`src/rtl/flag_register_unit.sv`:
```
// Z/N/C flag register with ordered update rules and a 2-deep shadow stack
// used for interrupt entry (push) and RTI (pop).
//
// state | meaning
// EMPTY | shadow stack holds no entries
// ONE   | one saved flag set (top = entry 0)
// FULL  | two saved flag sets (top = entry 1)
module flag_register_unit (
  input  logic        clk,
  input  logic        rst_n,
  input  logic        alu_valid,
  input  logic [15:0] alu_result,
  input  logic        alu_carry,
  input  logic [2:0]  upd_mask,
  input  logic        setc,
  input  logic        clrc,
  input  logic        jmp_clr_en,
  input  logic [1:0]  jmp_clr_sel,
  input  logic        int_save,
  input  logic        rti_restore,
  output logic [2:0]  flags,
  output logic [2:0]  flags_fwd,
  output logic [1:0]  stk_depth,
  output logic        stk_err
);

  typedef enum logic [1:0] {
    EMPTY = 2'd0,
    ONE   = 2'd1,
    FULL  = 2'd2
  } stk_state_e;

  stk_state_e state_q, state_d;
  logic [2:0] flags_q, flags_d;
  logic [2:0] stk0_q, stk0_d;
  logic [2:0] stk1_q, stk1_d;
  logic       err_q, err_d;

  logic [2:0] alu_flags;
  logic [2:0] flags_a, flags_b, flags_c;
  logic [2:0] stk_top;
  logic       push_ok, pop_ok;

  // Ordered flag update: ALU, then SETC/CLRC, then jump clear.
  always_comb begin
    alu_flags = {alu_carry, alu_result[15], (alu_result == 16'h0000)};
    flags_a   = alu_valid ? ((flags_q & ~upd_mask) | (alu_flags & upd_mask)) : flags_q;
    flags_b   = flags_a;
    if (setc && !clrc) begin
      flags_b[2] = 1'b1;
    end else if (clrc && !setc) begin
      flags_b[2] = 1'b0;
    end
    flags_c = flags_b;
    if (jmp_clr_en) begin
      case (jmp_clr_sel)
        2'd0:    flags_c[0] = 1'b0;
        2'd1:    flags_c[1] = 1'b0;
        2'd2:    flags_c[2] = 1'b0;
        default: flags_c = flags_b;
      endcase
    end
  end

  always_comb begin
    state_d = state_q;
    stk0_d  = stk0_q;
    stk1_d  = stk1_q;
    err_d   = err_q;
    flags_d = flags_c;
    pop_ok  = rti_restore && (state_q != EMPTY);
    // A simultaneous restore always wins; the save is dropped.
    push_ok = int_save && !rti_restore && (state_q != FULL);
    stk_top = (state_q == FULL) ? stk1_q : stk0_q;

    case (state_q)
      EMPTY: begin
        if (push_ok) begin
          stk0_d  = flags_q;
          state_d = ONE;
        end
      end
      ONE: begin
        if (pop_ok) begin
          state_d = EMPTY;
        end else if (push_ok) begin
          stk1_d  = flags_q;
          state_d = FULL;
        end
      end
      FULL: begin
        if (pop_ok) begin
          state_d = ONE;
        end
      end
      default: state_d = EMPTY;
    endcase

    if (pop_ok) begin
      flags_d = stk_top;
    end

    if ((setc && clrc) ||
        (int_save && rti_restore) ||
        (int_save && (state_q == FULL)) ||
        (rti_restore && (state_q == EMPTY))) begin
      err_d = 1'b1;
    end
  end

  always_ff @(posedge clk) begin
    if (!rst_n) begin
      state_q <= EMPTY;
      flags_q <= 3'b000;
      stk0_q  <= 3'b000;
      stk1_q  <= 3'b000;
      err_q   <= 1'b0;
    end else begin
      state_q <= state_d;
      flags_q <= flags_d;
      stk0_q  <= stk0_d;
      stk1_q  <= stk1_d;
      err_q   <= err_d;
    end
  end

  assign flags     = flags_q;
  assign flags_fwd = rst_n ? flags_d : 3'b000;
  assign stk_depth = state_q;
  assign stk_err   = err_q;

endmodule

```
`config.mk`:
```
export PLATFORM = ihp-sg13g2
export DESIGN_NAME = flag_register_unit
export DESIGN_NICKNAME = d
export VERILOG_FILES = /design/src/rtl/flag_register_unit.sv
export SDC_FILE = /design/constraint.sdc
export NUM_CORES = 1
export LEC_CHECK = 0
export ABC_AREA = 0
export BUFFER_PORTS_ARGS = -buffer_cell sg13g2_buf_2
export CAP_MARGIN = 30
export CORE_AREA = 20 20 83 86
export CTS_BUF_LIST = sg13g2_buf_2
export CTS_CLUSTER_DIAMETER = 50
export DETAILED_ROUTE_END_ITERATION = 8
export DIE_AREA = 0 0 103 106
export GPL_ROUTABILITY_DRIVEN = 0
export GPL_TIMING_DRIVEN = 1
export SYNTH_ARGS = -nofsm -noshare
export SYNTH_HDL_FRONTEND = slang
export SYNTH_SLANG_ARGS = --single-unit
```
`constraint.sdc`:
```
create_clock -name clk -period 2.3 [get_ports clk]
set_clock_uncertainty 0.15 [all_clocks]
set_input_delay 0.115 -clock clk [delete_from_list [all_inputs] [get_ports clk]]
set_output_delay 0.115 -clock clk [all_outputs]
set_load 0.01 [all_outputs]
```
### Yosys cells after proc, flatten, opt, wreduce, memory -nomap -nowiden

Index checks and enable logic that the tools add are counted.

* bits in registers: 12
* output and inout bits: 9
* input port bits: 30
* logic and storage cells: 55

* eq/ne operators: 8
* muxes and demuxes: 15
* reductions and logical operators: 22
* bitwise operators: 5

Operators by type and width (number)
* 16-bit logical NOT: 1
* 3-bit 2-to-1 mux: 5
* 1-bit logical AND: 9
* 2-bit 2-to-1 mux: 4
* 3-bit AND: 2
* 2-bit != test (second input constant): 3
* 2-bit case mux with 3 select lines: 1
* 3-bit AND reduction: 2
* 1-bit 2-to-1 mux: 5
* 2-bit by 1-bit == test with 1-bit output (second input constant): 2
* 2-bit == test (second input constant): 2
* 2-bit logical NOT: 2
* 1-bit logical NOT: 3
* 1-bit logical OR: 3
* 3-bit != test (second input constant): 1
* 3-bit NOT: 1
* 3-bit bitwise OR: 1
* 2-bit AND reduction: 1
* 2-bit nonzero test: 1
* 1-bit NOT: 1

### Depth between registers and ports, before layout

Gate-level depths: netlist of the first run.

* word-level depth: 10
* gate-level depth with buffers: 4
* depth with buffers taken out: 4

### Worst setup path before layout of the first run

Ideal clock, no wire load.

* kind: reg2reg
* start: reg state_q[1], in the netlist stk_depth[1]
* end: reg flags_q[0], in the netlist flags[0]
* setup slack: 1.258 ns
* setup time: 0.149 ns
* arrival time: 0.743 ns
* stages on the path, launching flop included: 5
* data required time: 2.001 ns
* period minus slack after synthesis: 1.042 ns
* path buffers: 0
* cells stage by stage: dfrbpq_1 -> or2_2 -> a221oi_1 -> o21ai_1 -> a21oi_1

* longest elaborated chain between the ends: 4
* elaborated cells between the ends (all ways): 6
* classes of those cells: eq/ne (1); mux (3); reduce/logical (2)

Ends and longest elaborated chain
* start: declaration: RTL line 33 `stk_state_e state_q, state_d;`
* start signal: assignment: RTL line 119 `state_q <= state_d;`
* 2-bit == test / 2-bit nonzero test (equally long branches): RTL line 74, 71
* 3-bit 2-to-1 mux / 1-bit logical AND (equally long branches): RTL line 74, 71
* 3-bit 2-to-1 mux *: RTL line 99 `if (pop_ok) begin`
* 3-bit 2-to-1 mux *
* named net flags_fwd[0]: RTL line 22 `output logic [2:0] flags_fwd,`
* end signal: assignment: RTL line 120 `flags_q <= flags_d;`
* end: declaration: RTL line 34 `logic [2:0] flags_q, flags_d;`

The timed path passes the listed nets; every way through them passes the cells marked *.
A chain may end at the register's enable or synchronous reset.

### Worst setup path after layout of the first run

* start: in rst_n
* end: out flags_fwd[0]

* longest elaborated chain between the ends: 1

Ends and longest elaborated chain
* start: declaration: RTL line 10 `input logic rst_n,`
* 3-bit 2-to-1 mux
* end: declaration: RTL line 22

Every way passes these cells.

==> results of run 1 <==
## final timing paths
kind	startpoint	endpoint	cells after the start
worst max-delay path	rst_n	flags_fwd[0]	6
worst min-delay path	int_save	stk_depth[1]	3
worst max register to register	stk_depth[0]	stk1_q[0]	4
worst min register to register	stk_err	stk_err	2
## state kept, by name (all words and copies together) (netlist names)
name and flops:
stk_err 1, stk_depth 2, flags 3, stk1_q 3, stk0_q 3
## per-layer routing
metal / up-vias / routed length, µm / part of all wire [%] / GRT usage (%)
Metal5: - / 0 / 0 / 0
Metal2: 283 / 1468 / 47 / 9.609
Metal4: 0 / 0 / 0 / 0
Metal1: 393 / - / - / -
Metal3: 0 / 1669 / 53 / 7.768
## cell families (layout without fill, tap and decap cells)
logic type | Yosys count | in the layout | share of synthesized area, %
buffers and inverters | 7 | 50 | 3.039
AND/OR/NAND/NOR | 35 | 35 | 25.14
AO/OA/AOI/OAI | 16 | 16 | 12.56
multiplexers | 10 | 10 | 13.95
flip-flops | 12 | 12 | 44.76
other | 1 | 12 | 0.5526
## worst max-delay path, cell delays in order
cell and delay [ns]:
dlygate4sd3_1 0.35, buf_2 0.08, buf_1 0.16, inv_1 0.14, a21oi_1 0.11, buf_2 0.11
## cell type report
type	count	area (µm²)
clock buffers	3	27.22
fillers	243	1985
inverters	6	32.66
multi-input cells	61	678.6
flip-flops and latches	12	587.9
tie cells	12	87.09
repair buffers	41	375.6
## through the flow
stage          utilization, %  power, µW
2_1_floorplan               -      322.2
3_5_place_dp            46.25      353.0
3_3_place_gp            46.25      352.1
5_1_grt                 47.40      431.8
4_1_cts                 47.40      419.3
6_report                47.40      415.2
## cell usage after synthesis
| cell type | number |
|---|---|
| dfrbpq_1 | 12 |
| mux2_1 | 9 |
| and2_1 | 8 |
| nand2_1 | 7 |
| inv_1 | 6 |
| a21oi_1 | 5 |
| a22oi_1 | 5 |
| nor4_1 | 4 |
| o21ai_1 | 4 |
| nor2_1 | 3 |
| nor2b_1 | 3 |
| a221oi_1 | 2 |
| nor2b_2 | 2 |
| or2_2 | 2 |
| and4_1 | 1 |
| buf_1 | 1 |
| mux2_2 | 1 |
| nand2b_1 | 1 |
| nand2b_2 | 1 |
| nand3_1 | 1 |
| nand4_1 | 1 |
| nor3_1 | 1 |
| tiehi | 1 |
## power by group through the flow
stage / clock network [µW] / registers (µW) / logic (µW)
after floorplan: 0 / 297 / 25.7
after global placement: 0 / 297 / 55.3
after detailed placement: 0 / 297 / 56.0
after CTS: 71.2 / 291 / 57.2
after global routing: 77.3 / 291 / 63.6
final: 66.5 / 291 / 57.4
==> results.md, run 1 <==
* Total global-route track usage at approximately 4.3%
* Combinational power share at approximately 14%
* Final instance area at ~1800 µm²
* Post-CTS Setup Bufs at 0
* Non-filler instance count after layout at 135
* CTS Hold Bufs at 1
* Distinct cells, synth at 23
* Fin Hold WS at 0.02088 ns
* Critical path class: in -> out
* I/O pins at 39
* Setup crit end kind: output port
* Mapped Area at approximately 1300 µm²
* TritonCTS clock tree: built
* Leak at between 0.1 and 0.15 µW
* Gr ovfl total at 0
* Seq pwr share at between 70% and 80%
* Cell-internal power at between 300 and 400 µW
* Die Span X at between 100 and 150 µm
* Initial antenna violation count at 0
* Pre-antenna DRT Iters at 4
* Area grow syn2layout at 36.19%
* Synth area leaders: dfrbpq_1, mux2_1, and2_1
* IO buf count at 38
* VDD IR-drop max at ~1100 µV
* Maxcap violations at 0
* CTS buffer count at 3
* Fmax at roughly 750 MHz
* Pin count of the biggest net entering global routing at 9
* Clk network pwr share at between 10% and 20%
* Worst slew margin at between 90 and 100%
* Final WL at approximately 3.1 mm
* Post-CTS sizing at 0
* Ant. Diodes at 0
* Drt wl/cell at ~23 µm
* Root Driver: buf_2
* Final setup vio count at 0
* Post-DP Area at 1745 µm²
* H-tree depth at 1
* Synth area leader: dfrbpq_1
* Cell Rows at 16
* Die area at about 11000 µm²
* Yosys warns at 1
* Hold violation total from the final report at 0
* Slew Limit Fails at 0
* Setup TNS at 0 ns
* Status: finished, final reports clean
* Share of cells above drive strength 1 at 34.81%
* Initial DRC Count at 35
* Clock Tree Buf Depth at 2
* Num Clock Sinks at 12
* Global-route wire length before repair at ~5 mm
* #FFs+latches synth at 12
* Most common cell after layout, fill and taps aside: buf_2
* Worst min-delay path category: in -> reg
* Syn Area/Cell at approximately 16 µm²
* Pre-CTS setup slack at 1.149 ns
* Inst Count DP at about 130
* Vias in the first global route at about 800
* Setup slack, reg-to-reg at 1.18 ns
* Worst Path Max Fanout at 8
* Switching power at about 70 µW
* Crit path time final at 1.339 ns
* Max-fanout violation count at 0
* Synth top area share at between 40% and 50%
* Nets@finish at 167
* Worst-path clk slew at approximately 0.060 ns
* Starting density of the core at 34.81%
* Period Utilization, post-route at between 50% and 60%
* RSZ-0062 raised after global routing: no
* Routed Antenna Nets at 0
* Total core area at 3774 µm²
* Tapcell count at 0
* Worst skew pair latency at roughly 0.16 ns
* Crit path required time at ~2 ns
* Crit path DAT at between 1 and 1.5 ns
* Final WS setup at ~0.96 ns
* Power Density at roughly 230 nW/µm²
* Vias at between 600 and 700
* Sw Ratio at between 10% and 20%
* Cells after Synth at 81
* Die H at between 100 and 150 µm
* Register area share after synthesis at between 40% and 50%
* Number of remaining DRC errors at 0
* Worst Setup Start Kind: input port
* Vias per cell at 5.007
* Most frequent cells in the layout: buf_2, dfrbpq_1, tiehi
* Worst-margin pin slew at ~0.16 ns
(Power assumes the default switching activity.)
==> run 2, diff against run 1 <==
==> constraint.sdc (replaced) <==
create_clock -name clk -period 1.17 [get_ports clk]
set_clock_uncertainty 0.15 [all_clocks]
set_input_delay 0.0585 -clock clk [delete_from_list [all_inputs] [get_ports clk]]
set_output_delay 0.0585 -clock clk [all_outputs]
set_load 0.01 [all_outputs]
==> results.md, run 2 (synthesized netlist as in run 1, its figures left out) <==
* Status: complete, but fails checks
* Failing checks: setup timing
* Most frequent cells in the layout: buf_2, tiehi, buf_1
* I/O pins at 39 (unchanged)
* Power Density at 434.2 nW/µm² (+87%)
* Global-route wire length before repair at 5.320 mm (+6.2%)
* Maxcap violations at 0 (unchanged)
* Number of remaining DRC errors at 0 (unchanged)
* Worst Path Max Fanout at 4 (-4)
* Post-DP Area at 1753 µm² (+0.42%)
* Clk network pwr share at 17.0% (+1.0 points)
* Util after Layout at 51.83% (+4.4 points)
* Total global-route track usage at 4.691% (+0.40 points)
* H-tree depth at 1 (unchanged)
* Worst-path clk slew at 0.08 ns (+0.02 ns)
* Worst R2R Path Depth at 6 (+2)
* Final WS setup at -0.02766 ns (-0.9888 ns)
* Detailed Place HPWL at 2.754 mm
* Most common cell after layout, fill and taps aside: buf_2
* Pin count of the biggest net entering global routing at 9 (unchanged)
* Max-fanout violation count at 0 (unchanged)
* Vias in the first global route at 807 (+3.2%)
* Initial DRC Count at 92 (+160%)
* Period Utilization, post-route at 102.4%
* Area grow syn2layout at 48.89%
* Fmax at around 830 MHz
* Crit path required time at 0.96 ns (-1.08 ns)
* Worst-margin pin slew at 0.1384 ns (-0.02310 ns)
* Crit. Startpoint: stk_depth[1]
* Gr ovfl total at 0 (unchanged)
* RSZ-0062 raised after global routing: yes
* Ant. Diodes at 0 (unchanged)
* Worst skew pair latency at 0.18 ns (+0.02 ns)
* CP Capture Point: flags_fwd[0]
* VDD IR-drop max at 2031 µV (+85%)
* Final WL at 3.583 mm (+14%)
* TritonCTS clock tree: built
* Crit path time final at 1.198 ns
* Sw Ratio at 18.44% (+1.6 points)
* Initial antenna violation count at 0 (unchanged)
* Cell Rows at 16 (unchanged)
* Final setup vio count at 5 (+5)
* Pre-CTS setup slack at 0.1022 ns (-1.047 ns)
* Final instance area at 1956 µm² (+9.3%)
* Die Span X at 103 µm (unchanged)
* Die H at 106 µm (unchanged)
* Combinational power share at 15.8% (+2.0 points)
* Worst Setup Start Kind: flop
* Seq pwr share at 67.3% (-2.9 points)
* IO buf count at 38 (unchanged)
* Worst slew margin at 94.48% (+0.92 points)
* Routed Antenna Nets at 0 (unchanged)
* Num Clock Sinks at 12 (unchanged)
* Hold Crit Start: rti_restore
* Tapcell count at 0 (unchanged)
* Worst r2r src: stk_depth[0]
* Critical R2R Capture: stk1_q[1]
* Clock Tree Buf Depth at 2 (unchanged)
* Starting density of the core at 34.81% (unchanged)
* Worst min-delay path category: in -> reg
* Power, Total at 849.3 µW (+100%)
* Drt wl/cell at 23.89 µm (+2.8%)
* Vias at 800 (+18%)
* Slew Limit Fails at 0 (unchanged)
* CTS buffer count at 3 (unchanged)
* Root Driver: buf_2
* Die area at 10920 µm² (unchanged)
* Critical path class: reg -> out
* Cell-internal power at 692.5 µW (+100%)
* Setup slack, reg-to-reg at -0.01 ns (-1.19 ns)
* Vias per cell at 5.333 (+6.5%)
* Leak at 0.1222 µW (-5.6%)
* Total core area at 3774 µm² (unchanged)
* Hold violation total from the final report at 0 (unchanged)
* Hold Path Depth at 4 (+1)
* Setup crit end kind: output port
* Pre-antenna DRT Iters at 4 (unchanged)
* Fin Hold WS at 0.01247 ns (-0.008413 ns)
* Crit path DAT at 0.99 ns (-0.08 ns)
* Switching power at 156.6 µW (+120%)
* Share of cells above drive strength 1 at 34.67% (-0.15 points)
* Nets@finish at 182 (+9.0%)
==> run 2: area by class of cell <==
type                    count  area, µm²
inverters                   6      32.66
flip-flops and latches     12      591.5
repair buffers             56      531.6
fillers                   231       1818
multi-input cells          61      685.8
clock buffers               3      27.22
tie cells                  12      87.09
==> run 2: how the worst min path moves through the flow <==
stage	slack, ns	endpoint
CTS	0.007	stk_depth[0]
finish	0.01	stk_depth[0]
global route	0.03	flags[2]
detailed placement	0.10	stk_depth[1]
floorplan	-0.005	stk0_q[0]
global placement	0.1	stk_depth[1]
==> run 2: layer usage <==
metal	up-vias	GRT usage, %	routed length (µm)
Metal1	423	-	-
Metal4	3	0.2759	107
Metal5	-	0	6
Metal3	37	8.460	1840
Metal2	337	10.30	1629
==> run 2: critical path, cell delays in order (launching register included) <==
cell and delay [ns]:
dfrbpq_2 0.23, buf_1 0.13, nor2b_1 0.16, a22oi_1 0.08, a21oi_1 0.10, buf_2 0.11
==> run 2: power groups by stage <==
| stage | combinational, µW | clock, µW | sequential, µW |
|---|---|---|---|
| detailed placement | 113 | 0 | 583 |
| global route | 146 | 162 | 571 |
| global placement | 112 | 0 | 582 |
| floorplan | 50.6 | 0 | 583 |
| finish | 134 | 144 | 571 |
| CTS | 132 | 149 | 571 |
==> run 2: metrics by stage <==
stage	TNS [ns]	instances
floorplan	0	92
global placement	0	132
detailed placement	0	132
CTS	-0.01815	150
global route	-0.5262	150
finish	-0.09150	150
==> run 2: repair_timing <==
| action | in CTS | in global routing |
|---|---|---|
| gates resized for setup | 5 | 0 |
| setup endpoints to repair | 3 | 7 |
| pin swaps | 7 | 1 |
| endpoints found under the hold margin | 4 | 0 |
| setup buffers | 9 | 0 |
| hold buffers | 6 | 0 |
==> run 3, diff against run 2 <==
--- a/config.mk
+++ b/config.mk
@@ -8,13 +8,17 @@
 export ABC_AREA = 0
 export BUFFER_PORTS_ARGS = -buffer_cell sg13g2_buf_2
 export CAP_MARGIN = 30
-export CORE_AREA = 20 20 83 86
+export CELL_PAD_IN_SITES_DETAIL_PLACEMENT = 1
+export CELL_PAD_IN_SITES_GLOBAL_PLACEMENT = 2
+export CORE_MARGIN = 20
+export CORE_UTILIZATION = 26
 export CTS_BUF_LIST = sg13g2_buf_2
 export CTS_CLUSTER_DIAMETER = 50
 export DETAILED_ROUTE_END_ITERATION = 8
-export DIE_AREA = 0 0 103 106
 export GPL_ROUTABILITY_DRIVEN = 0
 export GPL_TIMING_DRIVEN = 1
+export PLACE_DENSITY_LB_ADDON = 0.1
+export SKIP_CTS_REPAIR_TIMING = 1
 export SYNTH_ARGS = -nofsm -noshare
 export SYNTH_HDL_FRONTEND = slang
 export SYNTH_SLANG_ARGS = --single-unit
==> results.md, run 3 (synthesized netlist as in run 1, its figures left out) <==
* Status: complete, but fails checks
* Failing checks: hold timing, setup timing
* Cell-internal power at 685.1 µW (-1.1%)
* Gr ovfl total at 0 (unchanged)
* Seq pwr share at 69.3% (+2.0 points)
* Worst Setup Start Kind: flop
* Final setup vio count at 1 (-4)
* Detailed Place HPWL at 3.158 mm (+15%)
* Critical R2R Capture: stk0_q[1]
* Sw Ratio at 17.06% (-1.4 points)
* Setup TNS at -0.008479 ns (+0.08302 ns)
* Most frequent cells in the layout: buf_2, buf_1, tiehi
* Metal4 wire length at 25 µm (-77%)
* Die area at 12340 µm² (+13%)
* Max-fanout violation count at 0 (unchanged)
* Ant. Diodes at 0 (unchanged)
* Slew Limit Fails at 0 (unchanged)
* Top sig layer: Metal4
* Clk network pwr share at 15.6% (-1.4 points)
* Power Density at 440.0 nW/µm² (+1.3%)
* Pin count of the biggest net entering global routing at 9 (unchanged)
* Final WS setup at -0.008479 ns (+0.01918 ns)
* TritonCTS clock tree: built
* Worst Path Max Fanout at 6 (+2)
* Pre-antenna DRT Iters at 4 (unchanged)
* Crit path required time at 0.96 ns (about the same)
* Fin Hold WS at -0.01180 ns (-0.02427 ns)
* Critical path class: reg -> out
* Cell Rows at 18 (+2)
* Period Utilization, post-route at 100.7% (-1.6 points)
* Switching power at 141.0 µW (-10%)
* Die H at 111.1 µm (+4.8%)
* Initial DRC Count at 28 (-70%)
* Hold violation total from the final report at 1 (+1)
* Clock Tree Buf Depth at 2 (unchanged)
* Total core area at 4801 µm² (+27%)
* Worst skew pair latency at 0.16 ns (-0.02 ns)
* Worst min-delay path category: in -> reg
* Non-filler instance count after layout at 146 (-2.7%)
* Starting density of the core at 27.36% (-7.4 points)
* Number of remaining DRC errors at 0 (unchanged)
* H-tree depth at 1 (unchanged)
* Hold Path Depth at 3 (-1)
* Vias at 746 (-6.8%)
* Tapcell count at 0 (unchanged)
* Initial antenna violation count at 0 (unchanged)
* Share of cells above drive strength 1 at 34.25% (-0.42 points)
* Root Driver: buf_2
* Fmax at 848.6 MHz (+1.6%)
* IO buf count at 38 (unchanged)
* I/O pins at 39 (unchanged)
* Leak at 0.1807 µW (+48%)
* Metal3 Wirelength at 1.889 mm (+2.7%)
* Wire length on Metal2 at 1.831 mm (+12%)
* Hold Crit Start: int_save
* Die Span X at 111.1 µm (+7.8%)
* Worst slew margin at 94.26% (-0.22 points)
* Vias per cell at 5.110 (-4.2%)
* Setup slack, reg-to-reg at 0.06 ns (+0.07 ns)
* Worst-path clk slew at 0.07 ns (about the same)
* CTS buffer count at 3 (unchanged)
* Vias in the first global route at 813 (+0.74%)
* Worst r2r src: stk_depth[1]
* Maxcap violations at 0 (unchanged)
* Crit path DAT at 0.97 ns (-0.02 ns)
* Destination of the worst hold path: stk_depth[1]
* Total global-route track usage at 4.156% (-0.54 points)
* Worst-margin pin slew at 0.1438 ns (+0.005467 ns)
* Global-route wire length before repair at 5.356 mm (+0.68%)
* Combinational power share at 15.2% (-0.6 points)
* Power, Total at 826.3 µW (-2.7%)
* Area grow syn2layout at 42.96%
* Most common cell after layout, fill and taps aside: buf_2
* Num Clock Sinks at 12 (unchanged)
* Crit path time final at 1.178 ns (-0.01918 ns)
* Nets@finish at 178 (-2.2%)
* RSZ-0062 raised after global routing: yes
* Routed Antenna Nets at 0 (unchanged)
* Drt wl/cell at 25.66 µm (+7.4%)
* Final WL at 3.746 mm (+4.5%)
* Filler Cell Count at 353 (+53%)
* Inst Count DP at 136 (+3.0%)
* Setup crit end kind: output port
* VDD IR-drop max at 1763 µV (-13%)
* Worst R2R Path Depth at 5 (-1)
==> run 3: how the worst max path moves through the flow <==
stage | start | end | slack [ns] | depth (start not counted)
final | stk_depth[1] | flags_fwd[0] | -0.008 | 5
after global routing | stk_depth[1] | flags_fwd[0] | -0.11 | 5
after CTS | stk_depth[1] | flags_fwd[0] | -0.10 | 5
after detailed placement | stk_depth[1] | flags_fwd[0] | 0.11 | 5
after global placement | stk_depth[1] | flags_fwd[0] | 0.11 | 5
after floorplan | stk_depth[1] | flags[0] | 0.13 | 4
==> run 3: cell type report <==
type	count	area [µm²]	area share, %
Multi-Input combinational cell	61	684.0	36.43
Sequential cell	12	591.5	31.50
Timing Repair Buffer	52	455.4	24.25
Tie cell	12	87.09	4.638
Inverter	6	32.66	1.739
Clock buffer	3	27.22	1.449
==> run 3: metal layers <==
| layer | track usage [%] | vias to the layer above |
|---|---|---|
| Metal1 | - | 417 |
| Metal4 | 0 | 0 |
| Metal2 | 8.962 | 327 |
| Metal3 | 7.769 | 2 |
| Metal5 | 0 | - |
==> run 3: power by group through the flow <==
stage	Clock, µW	Sequential (µW)	Combinational [µW]
2_1_floorplan	0	583	50.6
3_3_place_gp	0	582	117
3_5_place_dp	0	583	118
4_1_cts	138	571	119
5_1_grt	151	572	139
6_report	129	572	125
==> run 3: critical path, stage by stage (launching register included) <==
cell	delay, ns
dfrbpq_2	0.22
or2_2	0.17
a221oi_1	0.15
o21ai_1	0.09
a21oi_2	0.08
buf_2	0.10
==> run 3: metrics by stage <==
stage | hold slack [ns] | setup WS [ns] | util [%] | cell area [µm²]
3_3_place_gp | 0.1466 | 0.1113 | 37.11 | 1782
3_5_place_dp | 0.1510 | 0.1086 | 37.11 | 1782
4_1_cts | -0.03632 | -0.1040 | 37.68 | 1809
2_1_floorplan | -0.004962 | 0.1280 | - | 1393
6_report | -0.01180 | -0.008479 | 39.12 | 1878
5_1_grt | 0.005662 | -0.1067 | 39.12 | 1878
